Note: the PDK is modified. The flow below ran on ASAP7 with modified .lib files, in which the cells' delays, pin capacitances and power were randomly rescaled. The results are therefore not those of the original ASAP7. The other PDK files (.lef, .gds, wire RC) are unchanged.

--- src/rtl/mc_sequencer.sv ---
// Multi-cycle control sequencer (FETCH/DECODE/EXEC/MEM/WB/TRAP) for an RV32 subset datapath.
// Optional performance counters are built only when MC_SEQ_PERF_EN is defined.
module mc_sequencer #(
  parameter int oplen = 7
) (
  input  logic             clk,
  input  logic             rst_n,
  input  logic [oplen-1:0] op,
  input  logic             zero,
  input  logic             mem_ready,
  output logic             mem_req,
  output logic             iord,
  output logic             MemRead,
  output logic             MemWrite,
  output logic             ir_write,
  output logic             mdr_write,
  output logic             pc_write,
  output logic             pc_src,
  output logic [1:0]       ALUOp,
  output logic             ALUSrc,
  output logic             RegWrite,
  output logic             memtoreg,
  output logic             branch,
  output logic             retire,
  output logic             illegal,
  output logic [2:0]       state,
  output logic [31:0]      cycle_cnt,
  output logic [31:0]      instret_cnt
);

  typedef enum logic [2:0] {
    S_FETCH  = 3'd0,
    S_DECODE = 3'd1,
    S_EXEC   = 3'd2,
    S_MEM    = 3'd3,
    S_WB     = 3'd4,
    S_TRAP   = 3'd5
  } state_t;

  localparam logic [oplen-1:0] OP_R   = oplen'(7'b0110011);
  localparam logic [oplen-1:0] OP_I   = oplen'(7'b0010011);
  localparam logic [oplen-1:0] OP_LW  = oplen'(7'b0000011);
  localparam logic [oplen-1:0] OP_SW  = oplen'(7'b0100011);
  localparam logic [oplen-1:0] OP_BEQ = oplen'(7'b1100011);

  state_t           state_q, state_d;
  logic [oplen-1:0] op_q;
  logic             illegal_q;

  logic is_r, is_i, is_lw, is_sw, is_beq, op_legal;

  // Only DECODE looks at the live op; everything afterwards uses the latched copy.
  assign is_r     = (op_q == OP_R);
  assign is_i     = (op_q == OP_I);
  assign is_lw    = (op_q == OP_LW);
  assign is_sw    = (op_q == OP_SW);
  assign is_beq   = (op_q == OP_BEQ);
  assign op_legal = (op == OP_R) || (op == OP_I) || (op == OP_LW) ||
                    (op == OP_SW) || (op == OP_BEQ);

  always_ff @(posedge clk) begin
    if (!rst_n) begin
      state_q   <= S_FETCH;
      op_q      <= '0;
      illegal_q <= 1'b0;
    end else begin
      state_q <= state_d;
      if (state_q == S_DECODE) op_q <= op;
      if (state_d == S_TRAP) illegal_q <= 1'b1;
    end
  end

  // Memory handshake: mem_req is the valid, mem_ready the ready; a transfer
  // completes on a rising edge with both high, and iord/MemRead/MemWrite hold
  // steady for as long as mem_req is high. mem_ready is ignored otherwise.
  always_comb begin
    state_d   = state_q;
    mem_req   = 1'b0;
    iord      = 1'b0;
    MemRead   = 1'b0;
    MemWrite  = 1'b0;
    ir_write  = 1'b0;
    mdr_write = 1'b0;
    pc_write  = 1'b0;
    pc_src    = 1'b0;
    ALUOp     = 2'b00;
    ALUSrc    = 1'b0;
    RegWrite  = 1'b0;
    memtoreg  = 1'b0;
    branch    = 1'b0;
    retire    = 1'b0;
    illegal   = illegal_q;
    state     = state_q;

    case (state_q)
      S_FETCH: begin
        mem_req = 1'b1;
        MemRead = 1'b1;
        if (mem_ready) begin
          ir_write = 1'b1;
          pc_write = 1'b1;
          state_d  = S_DECODE;
        end
      end
      S_DECODE: begin
        state_d = op_legal ? S_EXEC : S_TRAP;
      end
      S_EXEC: begin
        if (is_r || is_i) begin
          ALUOp   = 2'b10;
          ALUSrc  = is_i;
          state_d = S_WB;
        end else if (is_lw || is_sw) begin
          ALUOp   = 2'b00;
          ALUSrc  = 1'b1;
          state_d = S_MEM;
        end else if (is_beq) begin
          ALUOp    = 2'b01;
          branch   = 1'b1;
          pc_write = zero;
          pc_src   = zero;
          retire   = 1'b1;
          state_d  = S_FETCH;
        end else begin
          state_d = S_FETCH;
        end
      end
      S_MEM: begin
        mem_req  = 1'b1;
        iord     = 1'b1;
        MemRead  = is_lw;
        MemWrite = is_sw;
        if (mem_ready) begin
          if (is_lw) begin
            mdr_write = 1'b1;
            state_d   = S_WB;
          end else begin
            retire  = is_sw;
            state_d = S_FETCH;
          end
        end
      end
      S_WB: begin
        RegWrite = 1'b1;
        memtoreg = is_lw;
        retire   = 1'b1;
        state_d  = S_FETCH;
      end
      S_TRAP: begin
        state_d = S_TRAP;
      end
      default: begin
        state_d = S_FETCH;
      end
    endcase

    // Reset wins over everything, so a pending request or write never leaks out.
    if (!rst_n) begin
      mem_req   = 1'b0;
      iord      = 1'b0;
      MemRead   = 1'b0;
      MemWrite  = 1'b0;
      ir_write  = 1'b0;
      mdr_write = 1'b0;
      pc_write  = 1'b0;
      pc_src    = 1'b0;
      ALUOp     = 2'b00;
      ALUSrc    = 1'b0;
      RegWrite  = 1'b0;
      memtoreg  = 1'b0;
      branch    = 1'b0;
      retire    = 1'b0;
      illegal   = 1'b0;
      state     = 3'd0;
    end
  end

`ifdef MC_SEQ_PERF_EN
  logic [31:0] cycle_q, instret_q;

  always_ff @(posedge clk) begin
    if (!rst_n) begin
      cycle_q   <= '0;
      instret_q <= '0;
    end else begin
      cycle_q <= cycle_q + 32'd1;
      if (retire) instret_q <= instret_q + 32'd1;
    end
  end

  assign cycle_cnt   = rst_n ? cycle_q : 32'd0;
  assign instret_cnt = rst_n ? instret_q : 32'd0;
`else
  assign cycle_cnt   = 32'd0;
  assign instret_cnt = 32'd0;
`endif

endmodule
--- config.mk ---
export PLATFORM = asap7
export DESIGN_NAME = mc_sequencer
export DESIGN_NICKNAME = d
export VERILOG_FILES = /design/src/rtl/mc_sequencer.sv
export SDC_FILE = /design/constraint.sdc
export NUM_CORES = 1
export LEC_CHECK = 0
export ABC_AREA = 1
export BC_NLDM_LIB_FILES = /design/modified/asap7sc7p5t_AO_RVT_FF_nldm_211120.lib /design/modified/asap7sc7p5t_INVBUF_RVT_FF_nldm_220122.lib /design/modified/asap7sc7p5t_OA_RVT_FF_nldm_211120.lib /design/modified/asap7sc7p5t_SIMPLE_RVT_FF_nldm_211120.lib /design/modified/asap7sc7p5t_SEQ_RVT_FF_nldm_220123.lib
export BUFFER_PORTS_ARGS = -buffer_cell BUFx2_ASAP7_75t_R
export CAP_MARGIN = 20
export CORE_ASPECT_RATIO = 1.75
export CORE_MARGIN = 1
export CORE_UTILIZATION = 47
export CORNER = BC
export DETAILED_ROUTE_END_ITERATION = 12
export MAX_ROUTING_LAYER = M5
export PLACE_DENSITY = 0.95
export SLEW_MARGIN = 20
export SYNTH_ARGS = -nofsm -noshare
export SYNTH_HDL_FRONTEND = slang
export SYNTH_SLANG_ARGS = --single-unit
--- constraint.sdc ---
# times in ps, capacitances in fF
create_clock -name clk -period 190 [get_ports clk]
set_input_delay 9.5 -clock clk [delete_from_list [all_inputs] [get_ports clk]]
set_output_delay 9.5 -clock clk [all_outputs]
set_load 0.5 [all_outputs]
--- asap7_excerpts/config.mk ---
# Excerpt of asap7/config.mk
# The design's config.mk overrides what is set with ?=.
export DONT_USE_CELLS          = *x1p*_ASAP7* *xp*_ASAP7*
export DONT_USE_CELLS          += SDF* ICG*
export IO_PLACER_H             ?= M4
export IO_PLACER_V             ?= M5
export PLACE_DENSITY ?= 0.60
export MIN_ROUTING_LAYER       ?= M2
export MIN_CLK_ROUTING_LAYER   ?= M4
export MAX_ROUTING_LAYER       ?= M7
--- asap7_excerpts/tech.lef ---
# Excerpt of asap7/lef/asap7_tech_1x_201209.lef
LAYER M2
  TYPE ROUTING ;
  DIRECTION HORIZONTAL ;
  WIDTH 0.018 ;
  PITCH 0.045 0.036 ;
END M2
LAYER M3
  TYPE ROUTING ;
  DIRECTION VERTICAL ;
  PITCH 0.036 ;
  WIDTH 0.018 ;
END M3
LAYER M4
  TYPE ROUTING ;
  DIRECTION HORIZONTAL ;
  PITCH 0.048 ;
  WIDTH 0.024 ;
END M4
LAYER M5
  TYPE ROUTING ;
  DIRECTION VERTICAL ;
  PITCH 0.048 ;
  WIDTH 0.024 ;
END M5
LAYER M6
  TYPE ROUTING ;
  DIRECTION HORIZONTAL ;
  PITCH 0.064 ;
  WIDTH 0.032 ;
END M6
LAYER M7
  TYPE ROUTING ;
  DIRECTION VERTICAL ;
  PITCH 0.064 ;
  WIDTH 0.032 ;
  TYPE ROUTING ;
  DIRECTION VERTICAL ;
END M7
# Excerpt of asap7/lef/asap7sc7p5t_28_R_1x_220121a.lef
SITE asap7sc7p5t
  CLASS CORE ;
  SIZE 0.054 BY 0.270 ;
END asap7sc7p5t
--- asap7_excerpts/setRC.tcl ---
# Excerpt of asap7/setRC.tcl
# Resistance in kohm and capacitance in fF, per um of wire. Final timing uses extracted values instead.
set_layer_rc -layer M2 -resistance 4.62311E-02 -capacitance 1.84542E-01
set_layer_rc -layer M3 -resistance 3.63251E-02 -capacitance 1.53955E-01
set_layer_rc -layer M4 -resistance 2.03083E-02 -capacitance 1.89434E-01
set_layer_rc -layer M5 -resistance 1.93005E-02 -capacitance 1.71593E-01
set_layer_rc -layer M6 -resistance 1.18619E-02 -capacitance 1.76146E-01
set_layer_rc -layer M7 -resistance 1.25311E-02 -capacitance 1.47030E-01
set_wire_rc -signal -resistance 3.23151E-02 -capacitance 1.73323E-01
set_wire_rc -clock -resistance 5.13971E-02 -capacitance 1.44549E-01
--- asap7_excerpts/modified/cells.lib ---
/* Modified .lib (not the original ASAP7 values) */
/* Excerpt of the modified library that the flow read. Cells: for some kinds of gate, the type with
   the most total area after synthesis (run 1). Some cells of the worst setup path after layout (run
   1) are included. Some of that path's arcs have their delay table, with only the index points near
   the path's slews and loads. The other tables are samples, cut to their first index points. All
   files have the units and conditions of the first. Everything else is left out. */
/* /design/modified/asap7sc7p5t_AO_RVT_FF_nldm_211120.lib (modified) */
library (asap7sc7p5t_AO_RVT_FF_nldm_211120) {
  delay_model : table_lookup;
  capacitive_load_unit (1,ff);
  leakage_power_unit : "1pW";
  time_unit : "1ps";
  voltage_unit : "1V";
  nom_voltage : 0.77;
  lu_table_template (delay_template_7x7_x1) {
    variable_1 : input_net_transition;
    variable_2 : total_output_net_capacitance;
  }
  power_lut_template (power_template_7x7_x1) {
    variable_1 : input_transition_time;
    variable_2 : total_output_net_capacitance;
  }
  cell (AOI21x1_ASAP7_75t_R) {
    area : 0.11664;
    leakage_power () {
      value : 60.5944;
    }
    pin (Y) {
      direction : output;
      function : "(!A1 * !B) + (!A2 * !B)";
      timing () {
        related_pin : "A1";
        timing_sense : negative_unate;
        timing_type : combinational;
        cell_rise (delay_template_7x7_x1) {
          index_1 ("5, 10");
          index_2 ("0.36, 0.72, 1.44");
          values ( \
            "3.34216, 3.92245, 5.0281", \
            "3.86868, 4.51378, 5.63858" \
          );
        }
      }
      internal_power () {
        related_pin : "B";
        when : "(!A1 * !A2)";
        rise_power (power_template_7x7_x1) {
          index_1 ("5, 10, 20");
          index_2 ("0.36, 0.72");
          values ( \
            "0.58464, 0.593248", \
            "0.574801, 0.579577", \
            "0.582442, 0.58415" \
          );
        }
      }
    }
    pin (A1) {
      direction : input;
      capacitance : 1.12821;
      rise_capacitance : 1.11318;
      fall_capacitance : 1.12821;
    }
    pin (A2) {
      direction : input;
      capacitance : 0.991691;
      rise_capacitance : 0.990844;
      fall_capacitance : 0.991691;
    }
    pin (B) {
      direction : input;
      capacitance : 1.12987;
      rise_capacitance : 1.12987;
      fall_capacitance : 1.12761;
    }
  }
}
/* /design/modified/asap7sc7p5t_INVBUF_RVT_FF_nldm_220122.lib (modified) */
library (asap7sc7p5t_INVBUF_RVT_FF_nldm_211120) {
  lu_table_template (delay_template_7x7_x1) {
    variable_1 : input_net_transition;
    variable_2 : total_output_net_capacitance;
  }
  power_lut_template (power_template_7x7_x1) {
    variable_1 : input_transition_time;
    variable_2 : total_output_net_capacitance;
  }
  cell (BUFx2_ASAP7_75t_R) {
    area : 0.0729;
    leakage_power () {
      value : 76.5412;
    }
    pin (Y) {
      direction : output;
      function : "A";
      timing () {
        related_pin : "A";
        timing_sense : positive_unate;
        timing_type : combinational;
        cell_rise (delay_template_7x7_x1) {
          index_1 ("5, 10");
          index_2 ("1.44, 2.88");
          values ( \
            "8.85477, 10.4506", \
            "9.91875, 11.5105" \
          );
        }
      }
      internal_power () {
        related_pin : "A";
        rise_power (power_template_7x7_x1) {
          index_1 ("5, 10, 20");
          index_2 ("1.44, 2.88");
          values ( \
            "0.236572, 0.247368", \
            "0.229491, 0.238892", \
            "0.223479, 0.230047" \
          );
        }
      }
    }
    pin (A) {
      direction : input;
      capacitance : 0.796318;
      rise_capacitance : 0.796318;
      fall_capacitance : 0.795854;
    }
  }
  cell (INVx1_ASAP7_75t_R) {
    area : 0.04374;
    leakage_power () {
      value : 42.0749;
    }
    pin (Y) {
      direction : output;
      function : "!A";
      timing () {
        related_pin : "A";
        timing_sense : negative_unate;
        timing_type : combinational;
        cell_rise (delay_template_7x7_x1) {
          index_1 ("40, 80, 160");
          index_2 ("1.44, 2.88, 5.76");
          values ( \
            "10.4626, 14.5797, 20.8138", \
            "14.1373, 19.6255, 28.0182", \
            "19.2476, 26.5599, 38.0117" \
          );
        }
      }
    }
    pin (A) {
      direction : input;
      capacitance : 0.683716;
      rise_capacitance : 0.683678;
      fall_capacitance : 0.683716;
    }
  }
}
/* /design/modified/asap7sc7p5t_OA_RVT_FF_nldm_211120.lib (modified) */
library (asap7sc7p5t_OA_RVT_FF_nldm_211120) {
  lu_table_template (delay_template_7x7_x1) {
    variable_1 : input_net_transition;
    variable_2 : total_output_net_capacitance;
  }
  cell (OA21x2_ASAP7_75t_R) {
    area : 0.10206;
    leakage_power () {
      value : 147.991;
    }
    pin (Y) {
      direction : output;
      function : "(A1 * B) + (A2 * B)";
      timing () {
        related_pin : "A1";
        timing_sense : positive_unate;
        timing_type : combinational;
        cell_rise (delay_template_7x7_x1) {
          index_1 ("5, 10, 20");
          index_2 ("1.44, 2.88");
          values ( \
            "8.36345, 9.71665", \
            "9.14494, 10.4985", \
            "10.6432, 11.9828" \
          );
        }
      }
    }
    pin (A1) {
      direction : input;
      capacitance : 0.735845;
      rise_capacitance : 0.726043;
      fall_capacitance : 0.735845;
    }
    pin (A2) {
      direction : input;
      capacitance : 0.771703;
      rise_capacitance : 0.771703;
      fall_capacitance : 0.771621;
    }
    pin (B) {
      direction : input;
      capacitance : 0.757222;
      rise_capacitance : 0.757222;
      fall_capacitance : 0.74881;
    }
  }
}
/* /design/modified/asap7sc7p5t_SIMPLE_RVT_FF_nldm_211120.lib (modified) */
library (asap7sc7p5t_SIMPLE_RVT_FF_nldm_250407) {
  lu_table_template (delay_template_7x7) {
    variable_1 : input_net_transition;
    variable_2 : total_output_net_capacitance;
  }
  cell (AND2x2_ASAP7_75t_R) {
    area : 0.08748;
    pin (Y) {
      direction : output;
      function : "(A * B)";
      timing () {
        related_pin : "A";
        timing_sense : positive_unate;
        timing_type : combinational;
        cell_rise (delay_template_7x7) {
          index_1 ("5, 10");
          index_2 ("1.44, 2.88, 5.76");
          values ( \
            "13.487, 15.7964, 19.7801", \
            "14.3872, 16.6944, 20.6729" \
          );
        }
      }
    }
    pin (A) {
      direction : input;
      capacitance : 0.667322;
      rise_capacitance : 0.667322;
      fall_capacitance : 0.653998;
    }
    pin (B) {
      direction : input;
      capacitance : 0.680873;
      rise_capacitance : 0.679844;
      fall_capacitance : 0.680873;
    }
  }
  cell (AND3x2_ASAP7_75t_R) {
    area : 0.10206;
    pin (Y) {
      direction : output;
      function : "(A * B * C)";
      timing () {
        related_pin : "C";
        timing_sense : positive_unate;
        timing_type : combinational;
        cell_rise (delay_template_7x7) {
          index_1 ("5, 10, 20");
          index_2 ("1.44, 2.88");
          values ( \
            "19.1907, 21.8878", \
            "19.832, 22.5252", \
            "21.0074, 23.702" \
          );
        }
      }
    }
    pin (A) {
      direction : input;
      capacitance : 0.771869;
      rise_capacitance : 0.770853;
      fall_capacitance : 0.771869;
    }
    pin (B) {
      direction : input;
      capacitance : 0.722555;
      rise_capacitance : 0.722555;
      fall_capacitance : 0.709593;
    }
    pin (C) {
      direction : input;
      capacitance : 0.761711;
      rise_capacitance : 0.761711;
      fall_capacitance : 0.747738;
    }
  }
  cell (AND3x4_ASAP7_75t_R) {
    area : 0.20412;
    cell_leakage_power : 138.133;
    leakage_power () {
      value : 138.133;
    }
    pin (Y) {
      direction : output;
      function : "(A * B * C)";
      timing () {
        related_pin : "A";
        timing_sense : positive_unate;
        timing_type : combinational;
        cell_rise (delay_template_7x7) {
          index_1 ("10, 20");
          index_2 ("2.88, 5.76");
          values ( \
            "18.654, 21.369", \
            "21.2004, 23.9044" \
          );
        }
      }
    }
    pin (A) {
      direction : input;
      capacitance : 1.28061;
      rise_capacitance : 1.27821;
      fall_capacitance : 1.28061;
    }
    pin (B) {
      direction : input;
      capacitance : 1.22804;
      rise_capacitance : 1.22804;
      fall_capacitance : 1.18995;
    }
    pin (C) {
      direction : input;
      capacitance : 1.2699;
      rise_capacitance : 1.2699;
      fall_capacitance : 1.2305;
    }
  }
  cell (NAND3x1_ASAP7_75t_R) {
    area : 0.16038;
    cell_leakage_power : 98.2467;
    leakage_power () {
      value : 98.2467;
    }
    pin (Y) {
      direction : output;
      function : "(!A) + (!B) + (!C)";
      timing () {
        related_pin : "A";
        timing_sense : negative_unate;
        timing_type : combinational;
        cell_rise (delay_template_7x7) {
          index_1 ("5, 10, 20");
          index_2 ("0.72, 1.44, 2.88");
          values ( \
            "7.20091, 9.37961, 13.5001", \
            "8.81628, 10.9426, 15.0664", \
            "11.3038, 14.0056, 18.3914" \
          );
        }
      }
    }
    pin (A) {
      direction : input;
      capacitance : 1.8895;
      rise_capacitance : 1.88364;
      fall_capacitance : 1.8895;
    }
    pin (B) {
      direction : input;
      capacitance : 1.83801;
      rise_capacitance : 1.83801;
      fall_capacitance : 1.77832;
    }
    pin (C) {
      direction : input;
      capacitance : 1.77344;
      rise_capacitance : 1.77344;
      fall_capacitance : 1.70733;
    }
  }
  cell (NOR2x2_ASAP7_75t_R) {
    area : 0.1458;
    cell_leakage_power : 98.1707;
    leakage_power () {
      value : 98.1707;
    }
    pin (Y) {
      direction : output;
      function : "(!A * !B)";
      timing () {
        related_pin : "A";
        timing_sense : negative_unate;
        timing_type : combinational;
        cell_rise (delay_template_7x7) {
          index_1 ("5, 10, 20");
          index_2 ("1.44, 2.88, 5.76");
          values ( \
            "6.48821, 8.32, 11.8968", \
            "7.62992, 9.52546, 13.124", \
            "9.1042, 11.3716, 15.3652" \
          );
        }
      }
    }
    pin (A) {
      direction : input;
      capacitance : 2.69864;
      rise_capacitance : 2.60964;
      fall_capacitance : 2.69864;
    }
    pin (B) {
      direction : input;
      capacitance : 2.85002;
      rise_capacitance : 2.85002;
      fall_capacitance : 2.84462;
    }
  }
  cell (OR4x2_ASAP7_75t_R) {
    area : 0.11664;
    cell_leakage_power : 162.759;
    leakage_power () {
      value : 162.759;
    }
    pin (Y) {
      direction : output;
      function : "(A) + (B) + (C) + (D)";
      timing () {
        related_pin : "A";
        timing_sense : positive_unate;
        timing_type : combinational;
        cell_rise (delay_template_7x7) {
          index_1 ("5, 10, 20");
          index_2 ("1.44, 2.88");
          values ( \
            "10.1217, 12.0638", \
            "11.4796, 13.4211", \
            "13.6611, 15.6277" \
          );
        }
      }
    }
    pin (A) {
      direction : input;
      capacitance : 0.735787;
      rise_capacitance : 0.735787;
      fall_capacitance : 0.734502;
    }
    pin (B) {
      direction : input;
      capacitance : 0.687646;
      rise_capacitance : 0.674546;
      fall_capacitance : 0.687646;
    }
    pin (C) {
      direction : input;
      capacitance : 0.685085;
      rise_capacitance : 0.671425;
      fall_capacitance : 0.685085;
    }
    pin (D) {
      direction : input;
      capacitance : 0.705281;
      rise_capacitance : 0.689935;
      fall_capacitance : 0.705281;
    }
  }
  cell (TIELOx1_ASAP7_75t_R) {
    area : 0.04374;
    cell_leakage_power : 1.74409;
    leakage_power () {
      value : 1.74409;
    }
    pin (L) {
      direction : output;
      function : "0";
    }
  }
}
/* /design/modified/asap7sc7p5t_SEQ_RVT_FF_nldm_220123.lib (modified) */
library (asap7sc7p5t_SEQ_RVT_FF_nldm_220123) {
  lu_table_template (delay_template_7x7) {
    variable_1 : input_net_transition;
    variable_2 : total_output_net_capacitance;
  }
  power_lut_template (passive_power_template_7x1) {
    variable_1 : input_transition_time;
  }
  cell (DFFHQNx1_ASAP7_75t_R) {
    area : 0.2916;
    leakage_power () {
      value : 134.121;
    }
    pin (QN) {
      direction : output;
      function : "IQN";
      timing () {
        related_pin : "CLK";
        timing_sense : non_unate;
        timing_type : rising_edge;
        cell_fall (delay_template_7x7) {
          index_1 ("10, 20");
          index_2 ("5.76, 11.52");
          values ( \
            "41.5632, 53.3735", \
            "43.7334, 55.568" \
          );
        }
      }
    }
    pin (CLK) {
      direction : input;
      capacitance : 0.678613;
      rise_capacitance : 0.672684;
      fall_capacitance : 0.678613;
      internal_power () {
        when : "(!D * !QN)";
        fall_power (passive_power_template_7x1) {
          index_1 ("5, 10, 20");
          values ( \
            "0.744537, 0.738527, 0.733178" \
          );
        }
      }
    }
    pin (D) {
      direction : input;
      capacitance : 0.807755;
      rise_capacitance : 0.807755;
      fall_capacitance : 0.805033;
    }
    ff (IQN,IQNN) {
      clocked_on : "CLK";
      next_state : "!D";
    }
  }
}
(results with the modified .lib)
# [Use of the excerpt's cells after synthesis (run 1)]
[synth_cell_usage] cell="BUFx2" count=66 total_area_um2=4.811
[synth_cell_usage] cell="DFFHQNx1" count=11 total_area_um2=3.208
[synth_cell_usage] cell="AOI21x1" count=12 total_area_um2=1.400
[synth_cell_usage] cell="AND3x4" count=5 total_area_um2=1.021
[synth_cell_usage] cell="OA21x2" count=9 total_area_um2=0.919
[synth_cell_usage] cell="INVx1" count=14 total_area_um2=0.612
[synth_cell_usage] cell="NOR2x2" count=4 total_area_um2=0.583
[synth_cell_usage] cell="AND2x2" count=5 total_area_um2=0.437
[synth_cell_usage] cell="AND3x2" count=3 total_area_um2=0.306
[synth_cell_usage] cell="NAND3x1" count=1 total_area_um2=0.160
[synth_cell_usage] cell="OR4x2" count=1 total_area_um2=0.117
[synth_cell_usage] cell="TIELOx1" count=1 total_area_um2=0.044
[synth_cell_usage] cell="other types (18)" count=33 total_area_um2=3.397
[synth_cell_usage] cell="total" count=165 total_area_um2=17.015

# [Worst setup path after layout (run 1), arc by arc]
# Extracted parasitics: loads include the wires, and delays are computed at the effective capacitance, not at the whole load.
[layout_launch] kind="register to output" launch_clock_arrival_ps=21.5
[layout_path_arcs] cell="DFFHQNx1" arc="CLK->QN" edges="rise->fall" input_wire_delay_ps=0.0 input_slew_ps=12.6 fanout=6 load_cap_fF=9.17 arc_delay_ps=48.9 t_out_ps=70.4
[layout_path_arcs] cell="INVx1" arc="A->Y" edges="fall->rise" input_wire_delay_ps=0.5 input_slew_ps=45.6 fanout=2 load_cap_fF=2.78 arc_delay_ps=14.8 t_out_ps=85.8
[layout_path_arcs] cell="AND3x4" arc="A->Y" edges="rise->rise" input_wire_delay_ps=0.3 input_slew_ps=18.8 fanout=3 load_cap_fF=2.32 arc_delay_ps=20.3 t_out_ps=106.4
[layout_path_arcs] cell="AND2x2" arc="A->Y" edges="rise->rise" input_wire_delay_ps=0.2 input_slew_ps=9.3 fanout=3 load_cap_fF=3.25 arc_delay_ps=17.0 t_out_ps=123.6
[layout_path_arcs] cell="AND3x2" arc="C->Y" edges="rise->rise" input_wire_delay_ps=0.2 input_slew_ps=12.7 fanout=1 load_cap_fF=0.84 arc_delay_ps=19.0 t_out_ps=142.8
[layout_path_arcs] cell="BUFx2" arc="A->Y" edges="rise->rise" input_wire_delay_ps=0.1 input_slew_ps=7.7 fanout=1 load_cap_fF=0.67 arc_delay_ps=8.6 t_out_ps=151.5
[layout_capture] arrival_time_ps=151.5 required_ps=180.5 path_slack_ps=29.0

(results with the modified .lib)
==> results of run 1 <==
## state kept, by name, summed over array words and instances, names as in the netlist
| signal | cells |
|---|---|
| illegal_q | 1 |
| op_q | 7 |
| state_q | 3 |
## metrics by stage
stage | instance area, um^2 | hold slack (ps) | util [%] | setup slack, ps | total power [uW]
4_1_cts | 19.4 | 1.71 | 55.3 | 28.9 | 276
5_1_grt | 19.4 | 1.99 | 55.3 | 24.8 | 287
3_5_place_dp | 18.6 | 18.6 | 53.1 | 53.7 | 214
6_report | 19.4 | 1.79 | 55.3 | 29.0 | 276
3_3_place_gp | 18.6 | 18.6 | 53.1 | 56.1 | 213
2_1_floorplan | 19.8 | 10.1 | - | 62.8 | 229
## where the power goes
group	total [uW]	switching [uW]	internal [uW]
clock network	59.8	35.6	24.2
logic	96.8	46.1	50.7
registers	119	16.3	103
total	276	98.0	178
## worst register-to-register path: cells and delay by family, from the launching register on
kind	cells	stage delay, ps
buf+inv	1	14
flops	1	53
compound gates	2	11
simple gates	2	50
## synthesized netlist by cell type, drive strengths merged
| master | count | share of area (%) |
|---|---|---|
| BUF | 67 | 29 |
| INV | 18 | 5.1 |
| AOI21 | 12 | 8.2 |
| AND3 | 11 | 9.3 |
| DFFHQN | 11 | 19 |
| NOR2 | 10 | 6.5 |
| OA21 | 9 | 5.4 |
| AND2 | 6 | 3.4 |
| OAI21 | 4 | 2.7 |
| AO21 | 3 | 1.5 |
| AND4 | 2 | 1.3 |
| AOI22 | 2 | 1.7 |
| NAND2 | 2 | 1.4 |
| OR4 | 2 | 1.3 |
| AO22 | 1 | 0.77 |
| AOI211 | 1 | 1.0 |
| NAND3 | 1 | 0.94 |
| OR2 | 1 | 0.51 |
| OR3 | 1 | 0.51 |
| TIELO | 1 | 0.26 |
## worst paths after layout
kind,startpoint,endpoint,slack (ps),cells after the start
setup / recovery,state_q[0],mdr_write,29,5
hold / removal,mem_ready,state_q[0],2,4
setup reg to reg,state_q[2],state_q[1],59,5
hold reg to reg,illegal_q,illegal_q,28,1
## kinds of logic (layout without fill, tap and decap cells)
| kind of cell | count (synthesis) | in the layout | share of synthesized area (%) |
|---|---|---|---|
| buffers and inverters | 85 | 58 | 34.3 |
| and+or+nand+nor | 36 | 36 | 25.2 |
| AOI/OAI and AO/OA | 32 | 32 | 21.4 |
| DFF | 11 | 11 | 18.9 |
| other | 1 | 64 | 0.257 |
## cell type report
class	count	area, um^2	share of cell area [%]
Tap cell	58	1.69	8.72
Tie cell	64	2.80	14.4
Clock buffer	3	0.219	1.13
Sequential cell	11	3.21	16.5
Timing Repair Buffer	36	2.62	13.5
Inverter	18	0.875	4.51
Multi-Input combinational cell	68	7.93	40.9
Clock inverter	1	0.0437	0.226
## layer usage
metal,vias up,wire length (um)
M1,473,-
M2,574,91
M3,106,143
M4,35,53
M5,0,27
M6,0,0
M7,-,0
## layout by cell type (no fill, tap or decap), drive strengths merged
master,Yosys,final
AND2,6,6
OR2,1,1
NOR2,10,10
OA21,9,9
AOI22,2,2
AOI21,12,12
DFFHQN,11,11
AO21,3,3
AO22,1,1
NAND3,1,1
TIELO,1,64
OR3,1,1
OR4,2,2
INV,18,19
AOI211,1,1
AND3,11,11
AND4,2,2
NAND2,2,2
OAI21,4,4
BUF,67,39
==> flow_summary.yaml, run 1 <==
run_status:
  outcome: "finished clean"
clock_tree:
  clk_pin_slew_ps: 13
  cts.htree.levels: 1
  clock_latency_ps: 22
  cts_setup_buffers: 0
  clock_path_buffers: 2
  numCtsBuffers: 3
  cts_hold_buf: 7
  cts_tree: "built"
  clock-sinks: 11
  cts-resized-gates: 0
  root_buffer: "BUFx2"
power_and_ir_drop:
  vdd_drop_max_mv: 3.85
  p_leak_uw: 0.00901
  pwr_density_cell_nw_per_um2: 14200
critical_path:
  cp_data_required_time_ps: 181
  path_delay_family: "simple AND/OR/NAND/NOR gates"
  cp_max_fo: 6
  cp_num_buf_inv: 2
  critPathArrivalTime_ps: 152
  cp_cell_sequence: "INVx1 -> AND3x4 -> AND2x2 -> AND3x2 -> BUFx2"
  start_kind: "register"
  critPathCaptureType: "primary output"
  cp_slowest_stage_delay_ps: 49
  path_class: "register to primary output"
  crit_slowest_cell: "DFFHQNx1"
route:
  routed-via-count: 1188
  drt-total-wl_um: 316
  wl_per_cell_um: 1.22
  antenna_left: 0
  viasPerCell: 4.59
  first_pass_iters: 2
  first_iter_violations: 10
  drc_errors: 0
floorplanning:
  die_area_um2: 65.2
  die_w_um: 6.55
  ios: 94
  row_count: 29
  die_h_um: 9.96
  start_util_pct: 48.5
  core-area_um2: 35.1
timing:
  period_minus_slack_ps: 161
  drv_slew: 0
  min_period_over_period_pct: 84.8
  fin_tns_setup_ps: 0
  worstMarginPinSlew_ps: 62.6
  setup_viol: 0
  hold_viol_final: 0
  fin_skew_ps: 1.59
  max-slew-margin-rel_pct: 80.4
  grt_setup_unrepaired: "no"
  fmax_ghz: 6.21
grt:
  grt_max_degree: 15
  grt_pass1_vias: 1297
  m2_usage_pct: 10.2
  grt_pass1_wl_um: 509
  use_m3_pct: 11.3
  grt.total_usage_pct: 7.76
  grt_busiest_layer: "M3"
  grt_util_m4_pct: 4.07
  grt-ovfl-total: 0
placed_design:
  gp_congestion: 0.560
  dp_cells: 248
  hpwl_um: 279
  io_buffers: 29
cells_and_area:
  nFillCells: 190
  syn_to_final_growth_pct: 14.0
  antenna_cells: 0
  fin_cells: 259
  nets: 213
  drive_above_1_share_pct: 36.8
synthesis:
  syn_avg_cell_area_um2: 0.103
  synthCells: 165
  ys_ff_latch: 11
  synth.distinct_cells: 30
  yosysSeqAreaShare_pct: 18.9
  synth_area_um2: 17.0
  yosysWarningCount: 1
hold_path:
  hp-class: "input port to register"
job:
  cap_violations: 0
No activity file was read; power rests on OpenSTA's default activity.
==> run 2: changes to the inputs <==
--- a/config.mk
+++ b/config.mk
@@ -11,11 +11,11 @@
 export CAP_MARGIN = 20
 export CORE_ASPECT_RATIO = 1.75
 export CORE_MARGIN = 1
-export CORE_UTILIZATION = 47
+export CORE_UTILIZATION = 39
 export CORNER = BC
 export DETAILED_ROUTE_END_ITERATION = 12
 export MAX_ROUTING_LAYER = M5
-export PLACE_DENSITY = 0.95
+export PLACE_DENSITY = 0.86
 export SLEW_MARGIN = 20
 export SYNTH_ARGS = -nofsm -noshare
 export SYNTH_HDL_FRONTEND = slang
==> constraint.sdc (replaced) <==
# times in ps, capacitances in fF
create_clock -name clk -period 130 [get_ports clk]
set_input_delay 6.5 -clock clk [delete_from_list [all_inputs] [get_ports clk]]
set_output_delay 6.5 -clock clk [all_outputs]
set_load 0.5 [all_outputs]
(results with the modified .lib)
==> run 2 against run 1 <==
The run now ends with setup timing unresolved. Worst hold slack got worse by 0.97 ps. Die area rose by 15%. Largest cell class unchanged. Routed wire length rose by 12%. Sequential cell count did not move. Clock power rose by 46%. Sequential share of layout area fell by 1.7 points. Register-to-register slack got worse by 45 ps. First-iteration DRC count fell by 70%. Non-clock buffer count rose by 19. Utilization fell by 3.6 points. Critical path depth did not move.
==> flow_summary.yaml, run 2 (synthesized netlist as in run 1, its figures left out) <==
run_status:
  outcome: "finished with violations"
  violations: "setup timing"
clock_tree:
  cts.htree.levels: 1
  clock_path_buffers: 2
  clock-sinks: 11
  clock_latency_ps: 21
  clk_pin_slew_ps: 12
  root_buffer: "BUFx2"
  numCtsBuffers: 3
  cts_tree: "built"
critical_path:
  crit_top_cell: "NOR2x2"
  cp_max_fo: 3
  start_kind: "register"
  path_class: "register to primary output"
  critPathArrivalTime_ps: 135
  cp_cell_sequence: "NOR2x2 -> NAND2x2 -> OR4x2 -> NOR2x2 -> BUFx3"
  cp_data_required_time_ps: 124
  cp_num_buf_inv: 1
  crit_slowest_cell: "DFFHQNx1"
  cp_slowest_stage_delay_ps: 37
  path_delay_family: "simple AND/OR/NAND/NOR gates"
  critPathCaptureType: "primary output"
cells_and_area:
  drive_above_1_share_pct: 45.9
  largest_reg_flops: 7
  mostFrequentLayoutCell: "TIELOx1"
  final_cell_mix: "64 x TIELOx1, 31 x BUFx2, 26 x BUFx3"
  reg.largest.list: "op_q x7, state_q x3, illegal_q x1"
  nets: 232
  syn_to_final_growth_pct: 29.0
  antenna_cells: 0
  regMostFlops: "op_q"
  final_cell_area_um2: 21.9
timing:
  setup_viol: 11
  min_period_over_period_pct: 109
  drv_slew: 0
  max-slew-margin-rel_pct: 90.3
  worstMarginPinSlew_ps: 30.9
  grt_setup_unrepaired: "yes"
  period_minus_slack_ps: 142
  fin_skew_ps: 1.51
  setup_ws_ps: -11.7
  hold_viol_final: 0
  fmax_ghz: 7.06
floorplanning:
  row_count: 32
  die_area_um2: 75.1
  core-area_um2: 42.5
  ios: 94
  start_util_pct: 40.1
  die_w_um: 6.99
  die_h_um: 10.7
route:
  drt-m2-wl_um: 119
  drt-total-wl_um: 353
  first_pass_iters: 2
  drc_errors: 0
  highest-signal-layer: "M5"
  first_iter_violations: 3
  m3_length_um: 167
  antenna_left: 0
  wl_per_cell_um: 1.24
  viasPerCell: 4.42
  routed-via-count: 1256
  wl_m4_um: 39
job:
  cap_violations: 0
placed_design:
  hpwl_um: 295
  gp_congestion: 0.554
  pre_cts_ws_ps: 7.46
  io_buffers: 29
  postPlaceCellArea_um2: 19.3
grt:
  grt-ovfl-total: 0
  grt.total_usage_pct: 7.39
  grt_pass1_wl_um: 551
  grt_max_degree: 11
  grt_pass1_vias: 1373
power_and_ir_drop:
  p_leak_uw: 0.0118
  pwr_density_cell_nw_per_um2: 20300
  power_uw: 445
  vdd_drop_max_mv: 6.61
hold_path:
  hp-class: "input port to register"
[run 2: cell count changes in the layout (fill, tap and decap cells not counted), moves of 2 or more]
cell | before | now
AND2x2 | 5 | 2
AND2x4 | 1 | 4
AND3x4 | 5 | 7
BUFx2 | 39 | 31
BUFx3 | 0 | 26
DFFHQNx1 | 11 | 8
DFFHQNx2 | 0 | 3
INVx1 | 15 | 12
INVx2 | 3 | 6
[run 2: tightest hold or removal path, delay by kind of cell]
family | cells | cell delay, ps
buf+inv | 2 | 16
compound gates | 1 | 8
[run 2: path summary, 6_finish.rpt]
check / from / to / slack [ps] / depth (start not counted)
worst min-delay path: op[2] / op_q[2] / 0.8 / 3
worst max-delay path: op_q[0] / pc_src / -12 / 5
worst max register to register: state_q[0] / state_q[1] / 14 / 7
worst min register to register: illegal_q / illegal_q / 29 / 1
[run 2: through the flow]
step | setup TNS [ps] | utilization (%) | hold slack (ps) | instances
after floorplan | 0 | - | 7.09 | 228
after global placement | 0 | 45.5 | 15.8 | 260
after detailed placement | 0 | 45.5 | 15.8 | 260
after CTS | -88.5 | 50.3 | 0.0572 | 281
after global routing | -128 | 51.7 | 0.257 | 284
final | -85.5 | 51.7 | 0.818 | 284
[run 2: routing by layer]
metal	global-route usage, %	vias to the layer above
M1	-	511
M2	11.4	603
M3	11.2	108
M4	2.26	34
M5	3.02	0
M6	-	0
M7	-	-
[run 2: what timing repair did]
| item | CTS | global route |
|---|---|---|
| pin swaps | 7 | 7 |
| setup buffers | 9 | 2 |
| hold buffers | 8 | 1 |
| gates resized for setup | 17 | 7 |
| hold endpoints to repair | 8 | 1 |
| setup endpoints to repair | 12 | 12 |
[run 2: area by class of cell]
cell class / count / area [um^2]
clock buffers: 3 / 0.219
clock inverters: 1 / 0.0437
fillers: 247 / 20.5
inverters: 18 / 0.919
multi-input cells: 68 / 8.38
flip-flops and latches: 11 / 3.25
well taps: 64 / 1.87
tie cells: 64 / 2.80
repair buffers: 55 / 4.46
[run 2: where the power goes]
part / switching [uW] / total, uW / internal [uW]
clock network: 52.1 / 87.5 / 35.4
registers: 18.0 / 170 / 152
logic: 85.5 / 188 / 102
total: 156 / 445 / 290
==> run 3: changes to the inputs <==
--- a/config.mk
+++ b/config.mk
@@ -9,13 +9,16 @@
 export BC_NLDM_LIB_FILES = /design/modified/asap7sc7p5t_AO_RVT_FF_nldm_211120.lib /design/modified/asap7sc7p5t_INVBUF_RVT_FF_nldm_220122.lib /design/modified/asap7sc7p5t_OA_RVT_FF_nldm_211120.lib /design/modified/asap7sc7p5t_SIMPLE_RVT_FF_nldm_211120.lib /design/modified/asap7sc7p5t_SEQ_RVT_FF_nldm_220123.lib
 export BUFFER_PORTS_ARGS = -buffer_cell BUFx2_ASAP7_75t_R
 export CAP_MARGIN = 20
+export CELL_PAD_IN_SITES_DETAIL_PLACEMENT = 0
+export CELL_PAD_IN_SITES_GLOBAL_PLACEMENT = 1
 export CORE_ASPECT_RATIO = 1.75
 export CORE_MARGIN = 1
-export CORE_UTILIZATION = 39
+export CORE_UTILIZATION = 27
 export CORNER = BC
 export DETAILED_ROUTE_END_ITERATION = 12
+export GPL_TIMING_DRIVEN = 0
 export MAX_ROUTING_LAYER = M5
-export PLACE_DENSITY = 0.86
+export PLACE_DENSITY = 0.87
 export SLEW_MARGIN = 20
 export SYNTH_ARGS = -nofsm -noshare
 export SYNTH_HDL_FRONTEND = slang
(results with the modified .lib)
==> run 3 against run 2 <==
Non-clock buffer count rose by 63. Worst hold slack improved by 0.48 ps. Cell count rose by 26%. Utilization fell by 8.2 points. The flow still finishes with violations (setup timing). Combinational power rose by 19%. Routed wire length rose by 5.7%. Clock skew fell by 0.11 ps. Sequential share of layout area fell by 2.5 points. Critical path depth rose by 1. Die area rose by 33%. Largest power group unchanged. Setup slack got worse by 5.9 ps. Maximum frequency fell by 4.0%. Largest cell class is now non-clock buffers.
==> flow_summary.yaml, run 3 (synthesized netlist as in run 1, its figures left out) <==
critical_path:
  path_class: "register to primary output"
  cp_cell_sequence: "NOR2x2 -> NAND2x2 -> OR4x2 -> BUFx3 -> NOR2x2 -> BUFx3"
  critPathArrivalTime_ps: 141
  cp_max_fo: 3
  cp_data_required_time_ps: 124
  critPathCaptureType: "primary output"
  r2r_start: "op_q[1]"
  crit_slowest_cell: "DFFHQNx1"
  start_kind: "register"
  crit_start: "op_q[1]"
  cp_slowest_stage_delay_ps: 38
route:
  viasPerCell: 3.94
  drc_errors: 0
  wl_per_cell_um: 1.04
  routed-via-count: 1415
  m3_length_um: 158
  drt-total-wl_um: 373
  first_pass_iters: 2
  antenna_left: 0
  wl_m4_um: 53
  first_iter_violations: 14
  drt-m2-wl_um: 131
grt:
  grt_pass1_wl_um: 605
  grt_pass1_vias: 1457
  grt-ovfl-total: 0
  grt_max_degree: 11
  grt.total_usage_pct: 6.20
power_and_ir_drop:
  p_leak_uw: 0.0152
  vdd_drop_max_mv: 3.72
  pwr_density_cell_nw_per_um2: 18100
cells_and_area:
  seq_area_um2: 3.27
  multi_input_area_um2: 8.16
  mostFrequentLayoutCell: "BUFx2"
  fin_cells: 359
  nets: 295
  nFillCells: 355
  finalCoreUtilization_pct: 43.5
  drive_above_1_share_pct: 56.9
  final_cell_mix: "102 x BUFx2, 64 x TIELOx1, 18 x BUFx3"
  largest_reg_flops: 7
  syn_to_final_growth_pct: 55.9
  regMostFlops: "op_q"
  reg.largest.list: "op_q x7, state_q x3, illegal_q x1"
  antenna_cells: 0
timing:
  max-slew-margin-rel_pct: 90.7
  setup_viol: 11
  drv_slew: 0
  min_period_over_period_pct: 114
  whs_ps: 1.30
  fin_skew_ps: 1.40
  worstMarginPinSlew_ps: 29.8
  setup_ws_ps: -17.6
  period_minus_slack_ps: 148
  grt_setup_unrepaired: "yes"
  hold_viol_final: 0
  fmax_ghz: 6.78
floorplanning:
  die_w_um: 8
  die_h_um: 12.5
  row_count: 38
  ios: 94
  die_area_um2: 100
  core-area_um2: 60.9
  start_util_pct: 27.9
clock_tree:
  clock-sinks: 11
  clk_pin_slew_ps: 12
  cts.htree.levels: 1
  root_buffer: "BUFx2"
  clock_latency_ps: 22
  clock_path_buffers: 2
  numCtsBuffers: 3
  cts_tree: "built"
placed_design:
  gp_congestion: 0.561
  hpwl_um: 334
  io_buffers: 29
  dp_cells: 333
run_status:
  outcome: "finished with violations"
  violations: "setup timing"
hold_path:
  min_from: "rst_n"
  hp-class: "input port to register"
job:
  cap_violations: 0
[run 3: worst paths after layout]
path         slack (ps)         end  cells after the start
min                   1     op_q[6]                      3
min reg2reg          28   illegal_q                      1
max reg2reg          17  state_q[0]                      5
max                 -18      pc_src                      6
[run 3: stage by stage]
step | setup WS (ps) | power (uW) | area, um^2 | setup TNS [ps]
4_1_cts | -17.3 | 475 | 26.3 | -115
3_5_place_dp | -7.53 | 363 | 24.1 | -10.9
5_1_grt | -21.0 | 497 | 26.5 | -156
2_1_floorplan | 5.81 | 335 | 19.8 | 0
6_report | -17.6 | 481 | 26.5 | -119
3_3_place_gp | -7.46 | 362 | 24.1 | -9.97
[run 3: critical path, delay by kind of cell (launching register included)]
kind | cells | cell delay, ps
flip-flops | 1 | 38
buffers and inverters | 2 | 19
AND/OR/NAND/NOR | 4 | 60
[run 3: layout make-up]
cell class | instances | share of cell area [%]
Buffer | 67 | 18.7
Clock inverter | 1 | 0.165
Sequential cell | 11 | 12.3
Multi-Input combinational cell | 68 | 30.8
Timing Repair Buffer | 51 | 15.0
Clock buffer | 3 | 0.825
Tie cell | 64 | 10.6
Inverter | 18 | 3.30
Tap cell | 76 | 8.36
[run 3: repair_timing]
| item | 4_1_cts | 5_1_grt |
|---|---|---|
| setup buffers | 12 | 1 |
| pin swaps | 4 | 0 |
| gates resized for setup | 11 | 2 |
| hold buffers | 9 | 0 |
| hold endpoints to repair | 8 | 0 |
| setup endpoints to repair | 13 | 12 |
[run 3: per-layer routing]
layer  track usage (%)  vias up  part of all wire, %
M4                2.60       34                   14
M2                9.25      632                   35
M5                2.68        0                  8.0
M7                   -        -                    0
M1                   -      637                    -
M6                   -        0                    0
M3                8.93      112                   42
[run 3: power by group]
group | switching [uW] | internal [uW] | leakage (uW)
Combinational | 95.6 | 129 | 0.0134
Clock | 52.8 | 35.4 | 0.000136
Sequential | 15.9 | 152 | 0.00174
Total | 164 | 316 | 0.0152
